--- src/rtl/alarma_ctrl.sv ---
// rtl/alarma_ctrl.sv - thermal alarm FSM with heater/fan enables and latched alarms (option: ALARMA_EVENT_COUNT_EN)
module alarma_ctrl #(
    parameter int M  = 4,
    parameter int EW = 8
) (
    input  logic          clk,
    input  logic          arst_n,
    input  logic          es_bajo,
    input  logic          es_alto,
    input  logic          per_bajo,
    input  logic          per_alto,
    input  logic          ack,
    output logic [1:0]    estado,
    output logic          calefactor_on,
    output logic          ventilador_on,
    output logic          alarma_frio,
    output logic          alarma_calor,
    output logic          pendiente_ack,
    output logic [EW-1:0] n_ev_frio,
    output logic [EW-1:0] n_ev_calor
);

    localparam int CW = (M < 2) ? 1 : $clog2(M + 1);

    localparam logic [1:0] S_NORMAL   = 2'd0;
    localparam logic [1:0] S_FRIO     = 2'd1;
    localparam logic [1:0] S_CALOR    = 2'd2;
    localparam logic [1:0] S_RECUPERA = 2'd3;

    localparam logic [CW-1:0] REC_LAST = CW'(M - 1);
    localparam logic [CW-1:0] REC_ONE  = CW'(1);

    logic [1:0]    estado_q, estado_d;
    logic [CW-1:0] cont_rec_q, cont_rec_d;
    logic          calefactor_q, ventilador_q;
    logic          alarma_frio_q, alarma_frio_d;
    logic          alarma_calor_q, alarma_calor_d;
    logic          in_rango;
    logic          enter_frio, enter_calor;

    assign in_rango = !es_bajo && !es_alto;

    // Next-state and recovery counter; per_alto always outranks per_bajo
    always_comb begin
        estado_d   = estado_q;
        cont_rec_d = cont_rec_q;
        case (estado_q)
            S_NORMAL: begin
                if (per_alto)      estado_d = S_CALOR;
                else if (per_bajo) estado_d = S_FRIO;
            end
            S_FRIO: begin
                if (per_alto) begin
                    estado_d = S_CALOR;
                end else if (in_rango) begin
                    estado_d   = S_RECUPERA;
                    cont_rec_d = '0;
                end
            end
            S_CALOR: begin
                if (per_bajo && !per_alto) begin
                    estado_d = S_FRIO;
                end else if (in_rango) begin
                    estado_d   = S_RECUPERA;
                    cont_rec_d = '0;
                end
            end
            default: begin
                if (per_alto) begin
                    estado_d = S_CALOR;
                end else if (per_bajo) begin
                    estado_d = S_FRIO;
                end else if (!in_rango) begin
                    cont_rec_d = '0;
                end else if (cont_rec_q == REC_LAST) begin
                    estado_d   = S_NORMAL;
                    cont_rec_d = '0;
                end else begin
                    cont_rec_d = cont_rec_q + REC_ONE;
                end
            end
        endcase
    end

    assign enter_frio  = (estado_d == S_FRIO)  && (estado_q != S_FRIO);
    assign enter_calor = (estado_d == S_CALOR) && (estado_q != S_CALOR);

    // Alarm latches: entering the state sets (and wins over ack); ack clears only once the state is left
    always_comb begin
        alarma_frio_d  = alarma_frio_q;
        alarma_calor_d = alarma_calor_q;
        if (enter_frio)                        alarma_frio_d  = 1'b1;
        else if (ack && estado_d != S_FRIO)    alarma_frio_d  = 1'b0;
        if (enter_calor)                       alarma_calor_d = 1'b1;
        else if (ack && estado_d != S_CALOR)   alarma_calor_d = 1'b0;
    end

    // State, counter, actuator and alarm registers
    always_ff @(posedge clk or negedge arst_n) begin
        if (!arst_n) begin
            estado_q       <= S_NORMAL;
            cont_rec_q     <= '0;
            calefactor_q   <= 1'b0;
            ventilador_q   <= 1'b0;
            alarma_frio_q  <= 1'b0;
            alarma_calor_q <= 1'b0;
        end else begin
            estado_q       <= estado_d;
            cont_rec_q     <= cont_rec_d;
            calefactor_q   <= (estado_d == S_FRIO);
            ventilador_q   <= (estado_d == S_CALOR);
            alarma_frio_q  <= alarma_frio_d;
            alarma_calor_q <= alarma_calor_d;
        end
    end

`ifdef ALARMA_EVENT_COUNT_EN
    logic [EW-1:0] ev_frio_q, ev_calor_q;

    // Saturating entry counters, cleared only by reset
    always_ff @(posedge clk or negedge arst_n) begin
        if (!arst_n) begin
            ev_frio_q  <= '0;
            ev_calor_q <= '0;
        end else begin
            if (enter_frio && ev_frio_q != {EW{1'b1}})
                ev_frio_q <= ev_frio_q + {{(EW-1){1'b0}}, 1'b1};
            if (enter_calor && ev_calor_q != {EW{1'b1}})
                ev_calor_q <= ev_calor_q + {{(EW-1){1'b0}}, 1'b1};
        end
    end

    assign n_ev_frio  = ev_frio_q;
    assign n_ev_calor = ev_calor_q;
`else
    assign n_ev_frio  = '0;
    assign n_ev_calor = '0;
`endif

    assign estado        = estado_q;
    assign calefactor_on = calefactor_q;
    assign ventilador_on = ventilador_q;
    assign alarma_frio   = alarma_frio_q;
    assign alarma_calor  = alarma_calor_q;
    assign pendiente_ack = alarma_frio_q | alarma_calor_q;

endmodule
--- config.mk ---
export PLATFORM = asap7
export DESIGN_NAME = alarma_ctrl
export DESIGN_NICKNAME = d
export VERILOG_FILES = /design/src/rtl/alarma_ctrl.sv
export SDC_FILE = /design/constraint.sdc
export NUM_CORES = 1
export LEC_CHECK = 0
export ABC_AREA = 1
export BUFFER_PORTS_ARGS = -buffer_cell BUFx2_ASAP7_75t_R
export CAP_MARGIN = 20
export CORE_AREA = 1 1 6.7 6.9
export CORNER = BC
export DETAILED_ROUTE_END_ITERATION = 8
export DIE_AREA = 0 0 7.7 7.9
export HOLD_SLACK_MARGIN = 5.0
export PLACE_DENSITY = 0.54
export SETUP_SLACK_MARGIN = 15.0
export SYNTH_ARGS = -nofsm -noshare
export SYNTH_HDL_FRONTEND = slang
export SYNTH_SLANG_ARGS = --single-unit
--- constraint.sdc ---
# times in ps, capacitances in fF
create_clock -name clk -period 190 [get_ports clk]
set_input_delay 19 -clock clk [delete_from_list [all_inputs] [get_ports clk]]
set_output_delay 19 -clock clk [all_outputs]
set_load 5 [all_outputs]
==> results of run 1 <==
power by group:
group | switching (W) | total [W] | internal, W
clock network | 0.0000240 | 0.0000518 | 0.0000278
registers | 0.0000209 | 0.000132 | 0.000111
logic | 0.000234 | 0.000366 | 0.000132
total | 0.000279 | 0.000550 | 0.000271
worst min path at each step:
stage,to,slack [ps]
floorplan,alarma_calor,2
global placement,calefactor_on,24
detailed placement,alarma_calor,24
CTS,alarma_frio,9
global route,alarma_frio,10
finish,alarma_frio,9
tightest hold or removal path, cell delays in order:
cell and delay [ps]:
BUFx2 10, INVx1 7, NAND2x1 8, OAI21x1 6
kinds of logic after synthesis:
group | count (synthesis)
AO/OA/AOI/OAI | 16
XOR/XNOR | 1
buffers and inverters | 34
flip-flops | 9
other | 2
AND/OR/NAND/NOR | 26
layer usage:
metal / track usage [%] / up-vias / part of all wire (%)
M1: - / 283 / -
M2: 7.23 / 368 / 35
M7: 0 / - / 0
M5: 2.89 / 0 / 8.7
M6: 0 / 0 / 0
M4: 1.98 / 20 / 9.9
M3: 6.87 / 43 / 45
cell usage in the layout (no fill, tap or decap), types with 4 or more instances in the layout:
master	synthesis	routed
TIEHIx1	1	9
BUFx2	16	19
OAI21x1	7	7
INVx1	12	12
DFFASRHQNx1	9	9
AOI21x1	4	4
TIELOx1	1	16
NOR2x1	11	10
NAND2x1	5	5
synth_stat cells, drive strengths merged:
library cell / count
AND2: 2
AND3: 1
AND5: 1
AO21: 2
AOI21: 4
AOI22: 2
BUF: 18
DFFASRHQN: 9
INV: 16
NAND2: 6
NAND3: 1
NOR2: 12
NOR3: 2
OA21: 1
OAI21: 7
OR4: 1
TIEHI: 1
TIELO: 1
XOR2: 1
per-stage QoR:
step / utilization (%) / hold WS (ps) / cell area [sq um]
6_report: 41.2 / 9.30 / 13.3
5_1_grt: 41.2 / 9.67 / 13.3
4_1_cts: 40.8 / 8.58 / 13.1
3_5_place_dp: 39.4 / 23.7 / 12.7
3_3_place_gp: 39.4 / 24.0 / 12.7
2_1_floorplan: - / 2.10 / 11.7
final cells by class:
cell class              count  area (sq um)
clock buffers               4         0.292
fillers                   191          18.9
inverters                  16          1.04
multi-input cells          43          4.78
flip-flops and latches      9          3.41
well taps                  42          1.22
tie cells                  25          1.09
repair buffers             18          1.41
flip-flops by register name (all words and copies together), names as in the netlist:
name,cells
cont_rec_q,3
alarma_calor,1
ventilador_on,1
calefactor_on,1
estado,2
alarma_frio,1
timing repair:
action | in CTS | in global routing
hold buffers | 2 | 0
hold endpoints to repair | 9 | 0
setup endpoints to repair | 0 | 3
setup buffers | 0 | 1
==> metrics.csv, run 1 <==
stage,metric,value,unit
outcome,outcome,"finished, final reports clean",
sta,Setup Skew,1.55,ps
setup_path,CP arrival,179,ps
cells_and_area,Area growth syn-to-layout,25.0,%
setup_path,FF-to-FF setup slack,25,ps
synth,"Distinct cells, synth",27,
synth,synthesized-area fraction occupied by adder cells,0,%
setup_path,Critical Path Start,estado[1],
setup_path,CP dominant cell by count,OAI21x1,
cells_and_area,Non-Filler Instances,157,
sta,"Min Clock Period, post-route",165,ps
setup_path,crit path max fanout,6,
cells_and_area,nets,123,
drt,ANT nets after route,0,
synth,share of the synthesized area in the top cell type,32.2,%
clock_tree,CTS tree,built,
synth,Cells after Synth,88,
sta,Final setup viols,0,
synth,largest family of logic cells by synthesized area,simple AND/OR/NAND/NOR gates,
clock_tree,Worst-path clk slew,13,ps
global_route,vias in the first global route,703,
setup_path,worst path cell trace,"BUFx3, INVx11, NOR2x1, OAI21x1, NAND2x1, AOI21x1, NOR2x2, INVx2, OAI21x1",
drt,M2 Routed Length,61,microns
drt,drt drc,0,
synth,post-synthesis sequential element count,9,
sta,"Slew Viols, Final",0,
floorplanning,io pins,30,
setup_path,Crit path largest cell delay,44,ps
floorplanning,die height,7.90,microns
synth,most area-consuming cells after synthesis,"DFFASRHQNx1, BUFx2, NOR2x1",
synth,cell taking the most area after synthesis,DFFASRHQNx1,
floorplanning,Initial Util,33.0,%
sta,RSZ-0062 raised after global routing,no,
setup_path,Top delay family on crit path,flip-flops,
synth,sequential share of the synthesized area,32.2,%
clock_tree,clock tree buffer depth,2,
pwr,PD cells,41500,nW/um^2
clock_tree,clock sinks,9,
setup_path,worst reg-to-reg path cell count,9,
sta,Tightest Pin Transition,36.8,ps
clock_tree,htree depth,1,
pwr,Max rail drop VDD,13800,uV
worst_hold_path,HP Class,in2reg,
clock_tree,root buffer cell,BUFx2,
sta,Highest Clock Rate,6080,MHz
pwr,PnR Total Power,0.000550,W
floorplanning,Core Region,32.1,sq um
sta,Tcrit/Tclk final,86.6,%
cells_and_area,antenna fix cells,0,
setup_path,worst path bufs/invs,3,
drt,vias per cell,4.55,
synth,xor and xnor fraction of the mapped netlist area,1.51,%
setup_path,CP max stage cell,DFFASRHQNx1,
synth,simple-gate portion of the synthesized area,25.0,%
place,IO buf count,13,
synth,compound-cell area share of the yosys netlist,17.5,%
worst_hold_path,hold depth,4,
pwr,Leak,5.73,nW
clock_tree,cts repair resizes,0,
global_route,grt ovf,0,
sta,sum of negative setup slack,0,ps
place,dpl ws,18.5,ps
global_route,pin count of the biggest net entering global routing,10,
place,Final GP Congestion,0.467,
drt,M4 WL,17,microns
synth,Syn Area/Cell,0.120,sq um
drt,M3 wire length,78,microns
place,dpl hpwl,151,microns
sta,Final Hold Fails,0,
sta,final worst slack,25.5,ps
setup_path,Setup crit end kind,flip-flop,
sta,Slew HR,88.5,%
setup_path,CP Class,reg2reg,
clock_tree,clock latency at the later pin of the worst-skew pair,28,ps
setup_path,RR Endpoint,alarma_frio,
floorplanning,cell row count,21,
floorplanning,Die Wd,7.70,microns
synth,synthesized area,10.6,sq um
setup_path,Levels on crit path,9,
worst_hold_path,Worst Hold Launch,ack,
clock_tree,CTS buffer count,3,
setup_path,Setup crit end,alarma_frio,
setup_path,Required @ worst endpoint,204,ps
setup_path,R2R Path Start,estado[1],
drt,DR pass1 iterations,2,
drt,Via Count,714,
drt,Starting DRT DRC Count,9,
drt,DR WL/cell,1.10,microns
run,Max Cap Viol,0,
cells_and_area,layout cell share with drive strength beyond 1,28.7,%
global_route,GRT Total Usage,3.81,%
setup_path,Critical Path Start Type,flip-flop,
place,Placed Cells incl. Taps,150,
floorplanning,die area,60.8,sq um
drt,final wirelength,172,microns
global_route,first-pass GRT wire length,288,microns
synth,Synth warnings,1,
Note: power is estimated with default switching activity, not from simulation.
==> inputs of run 2 (changes only) <==
--- a/config.mk
+++ b/config.mk
@@ -8,12 +8,12 @@
 export ABC_AREA = 1
 export BUFFER_PORTS_ARGS = -buffer_cell BUFx2_ASAP7_75t_R
 export CAP_MARGIN = 20
-export CORE_AREA = 1 1 6.7 6.9
+export CORE_AREA = 1 1 5.8 6
 export CORNER = BC
 export DETAILED_ROUTE_END_ITERATION = 8
-export DIE_AREA = 0 0 7.7 7.9
+export DIE_AREA = 0 0 6.8 7
 export HOLD_SLACK_MARGIN = 5.0
-export PLACE_DENSITY = 0.54
+export PLACE_DENSITY = 0.72
 export SETUP_SLACK_MARGIN = 15.0
 export SYNTH_ARGS = -nofsm -noshare
 export SYNTH_HDL_FRONTEND = slang
==> run 2 against run 1 <==
Compared with the run above:
- sequential share of layout area rose by 0.34 points
- clock power barely moved
- worst hold slack better by 0.46 ps
- combinational power is essentially flat
- worst setup slack lost 1.8 ps
- final area down 1.3%
- die area decreased by 22%
- wire length up 0.58%
- core utilization grew 15 points
- final cell count fell by 3.8%
==> metrics.csv, run 2 (same netlist as run 1, synthesis figures left out) <==
stage,metric,value,unit
clock_tree,clock latency at the later pin of the worst-skew pair,28,ps
global_route,grt ovf,0,
cells_and_area,Area growth syn-to-layout,23.4,%
cells_and_area,Multi-input gate area,4.78,sq um
drt,vias per cell,4.64,
drt,ANT nets after route,0,
cells_and_area,antenna fix cells,0,
pwr,sequential power share,24.3,%
clock_tree,root buffer cell,BUFx2,
sta,Final setup viols,0,
sta,RSZ-0062 raised after global routing,no,
floorplanning,Initial Util,45.9,%
sta,"Min Clock Period, post-route",166,ps
sta,Highest Clock Rate,6010,MHz
floorplanning,Die Wd,6.80,microns
cells_and_area,nets,123,
sta,"Slew Viols, Final",0,
floorplanning,die area,47.6,sq um
clock_tree,clock tree buffer depth,2,
floorplanning,Core Region,23.1,sq um
pwr,Psw,0.000279,W
place,dpl hpwl,150,microns
setup_path,Required @ worst endpoint,205,ps
drt,drt drc,0,
cells_and_area,register area,3.41,sq um
cells_and_area,Fillers,136,
place,IO buf count,13,
drt,DR WL/cell,1.15,microns
setup_path,Setup crit end kind,flip-flop,
sta,Setup Skew,1.49,ps
run,Max Cap Viol,0,
clock_tree,CTS tree,built,
clock_tree,CTS buffer count,3,
pwr,PD cells,42100,nW/um^2
pwr,Max rail drop VDD,13300,uV
drt,Starting DRT DRC Count,7,
sta,Tightest Pin Transition,37.3,ps
setup_path,crit path max fanout,3,
pwr,Leak,5.73,nW
global_route,vias in the first global route,789,
pwr,sw frac,50.7,%
setup_path,CP arrival,181,ps
setup_path,CP Class,reg2reg,
place,Placed Cells incl. Taps,144,
clock_tree,cts repair resizes,0,
sta,sum of negative setup slack,0,ps
cells_and_area,largest reg by FF count,cont_rec_q,
clock_tree,Worst-path clk slew,12,ps
floorplanning,cell row count,18,
floorplanning,die height,7,microns
cells_and_area,"commonest non-fill, non-tap cell in the layout",BUFx2,
pwr,Logic pwr share,66.3,%
worst_hold_path,HP Class,in2reg,
drt,DR pass1 iterations,2,
sta,Final Hold Fails,0,
outcome,outcome,"finished, final reports clean",
place,Final GP Congestion,0.477,
global_route,pin count of the biggest net entering global routing,10,
clock_tree,htree depth,1,
sta,Slew HR,88.4,%
cells_and_area,most frequent cells in the layout,"BUFx2, TIELOx1, INVx1, NOR2x1",
cells_and_area,Non-Filler Instances,151,
drt,final wirelength,173,microns
cells_and_area,Largest register FFs,3,
global_route,first-pass GRT wire length,312,microns
drt,Via Count,701,
cells_and_area,layout cell share with drive strength beyond 1,28.7,%
global_route,GRT Total Usage,5.13,%
setup_path,Critical Path Start Type,flip-flop,
floorplanning,io pins,30,
clock_tree,clock sinks,9,
pwr,P_int,0.000271,W
pwr,part of the power in the clock network,9.4,%
sta,Tcrit/Tclk final,87.5,%
## run 2: cell counts in the layout (fill, tap and decap cells not counted)
No cell type changed its count.
## run 2: path summary, 6_finish.rpt
check,to,start,depth (start not counted),slack (ps)
setup / recovery,cont_rec_q[1],estado[0],7,24
hold / removal,alarma_frio,ack,4,10
setup reg to reg,cont_rec_q[1],estado[0],7,24
hold reg to reg,alarma_calor,alarma_calor,1,43
max in group asynchronous,calefactor_on,arst_n,3,167
min in group asynchronous,cont_rec_q[2],arst_n,3,11
## run 2: cell type report
| class | count | share of cell area (%) |
|---|---|---|
| clock buffers | 4 | 2.23 |
| inverters | 16 | 7.92 |
| multi-input cells | 43 | 36.6 |
| flip-flops and latches | 9 | 26.1 |
| well taps | 36 | 8.03 |
| tie cells | 25 | 8.36 |
| repair buffers | 18 | 10.8 |
## run 2: worst max-delay path, stage by stage (launching register included)
cell         delay (ps)
DFFASRHQNx1          48
BUFx6f               20
XOR2x2               22
NAND2x1               8
OA21x2               19
NOR2x2               10
AND2x4               17
NOR2x1                7
## run 2: power by group through the flow
stage	Clock, W	Sequential, W	Combinational (W)
after global routing	0.0000544	0.000136	0.000383
after CTS	0.0000526	0.000142	0.000350
final	0.0000520	0.000134	0.000365
after global placement	0	0.000143	0.000345
after floorplan	0	0.000146	0.000298
after detailed placement	0	0.000144	0.000348
## run 2: metal layers
metal | up-vias | part of all wire, % | GRT usage [%] | wire (microns)
M4 | 21 | 13 | 2.23 | 22
M6 | 0 | 0 | 0 | 0
M3 | 49 | 46 | 9.85 | 80
M5 | 0 | 9.2 | 3.55 | 16
M2 | 348 | 31 | 9.69 | 53
M1 | 283 | - | - | -
M7 | - | 0 | 0 | 0
## run 2: repair_timing
item,CTS,global route
hold endpoints to repair,9,0
setup buffers,0,1
hold buffers,2,0
setup endpoints to repair,0,4
## run 2: metrics by stage
stage	hold WS [ps]	setup slack (ps)	area [sq um]	power (W)	utilization, %
2_1_floorplan	2.10	9.31	11.7	0.000444	-
3_3_place_gp	24.1	21.6	12.5	0.000488	54.1
3_5_place_dp	23.8	20.0	12.5	0.000491	54.1
4_1_cts	9.41	18.0	12.9	0.000544	56.0
5_1_grt	10.0	17.4	13.1	0.000574	56.6
6_report	9.77	23.7	13.1	0.000550	56.6
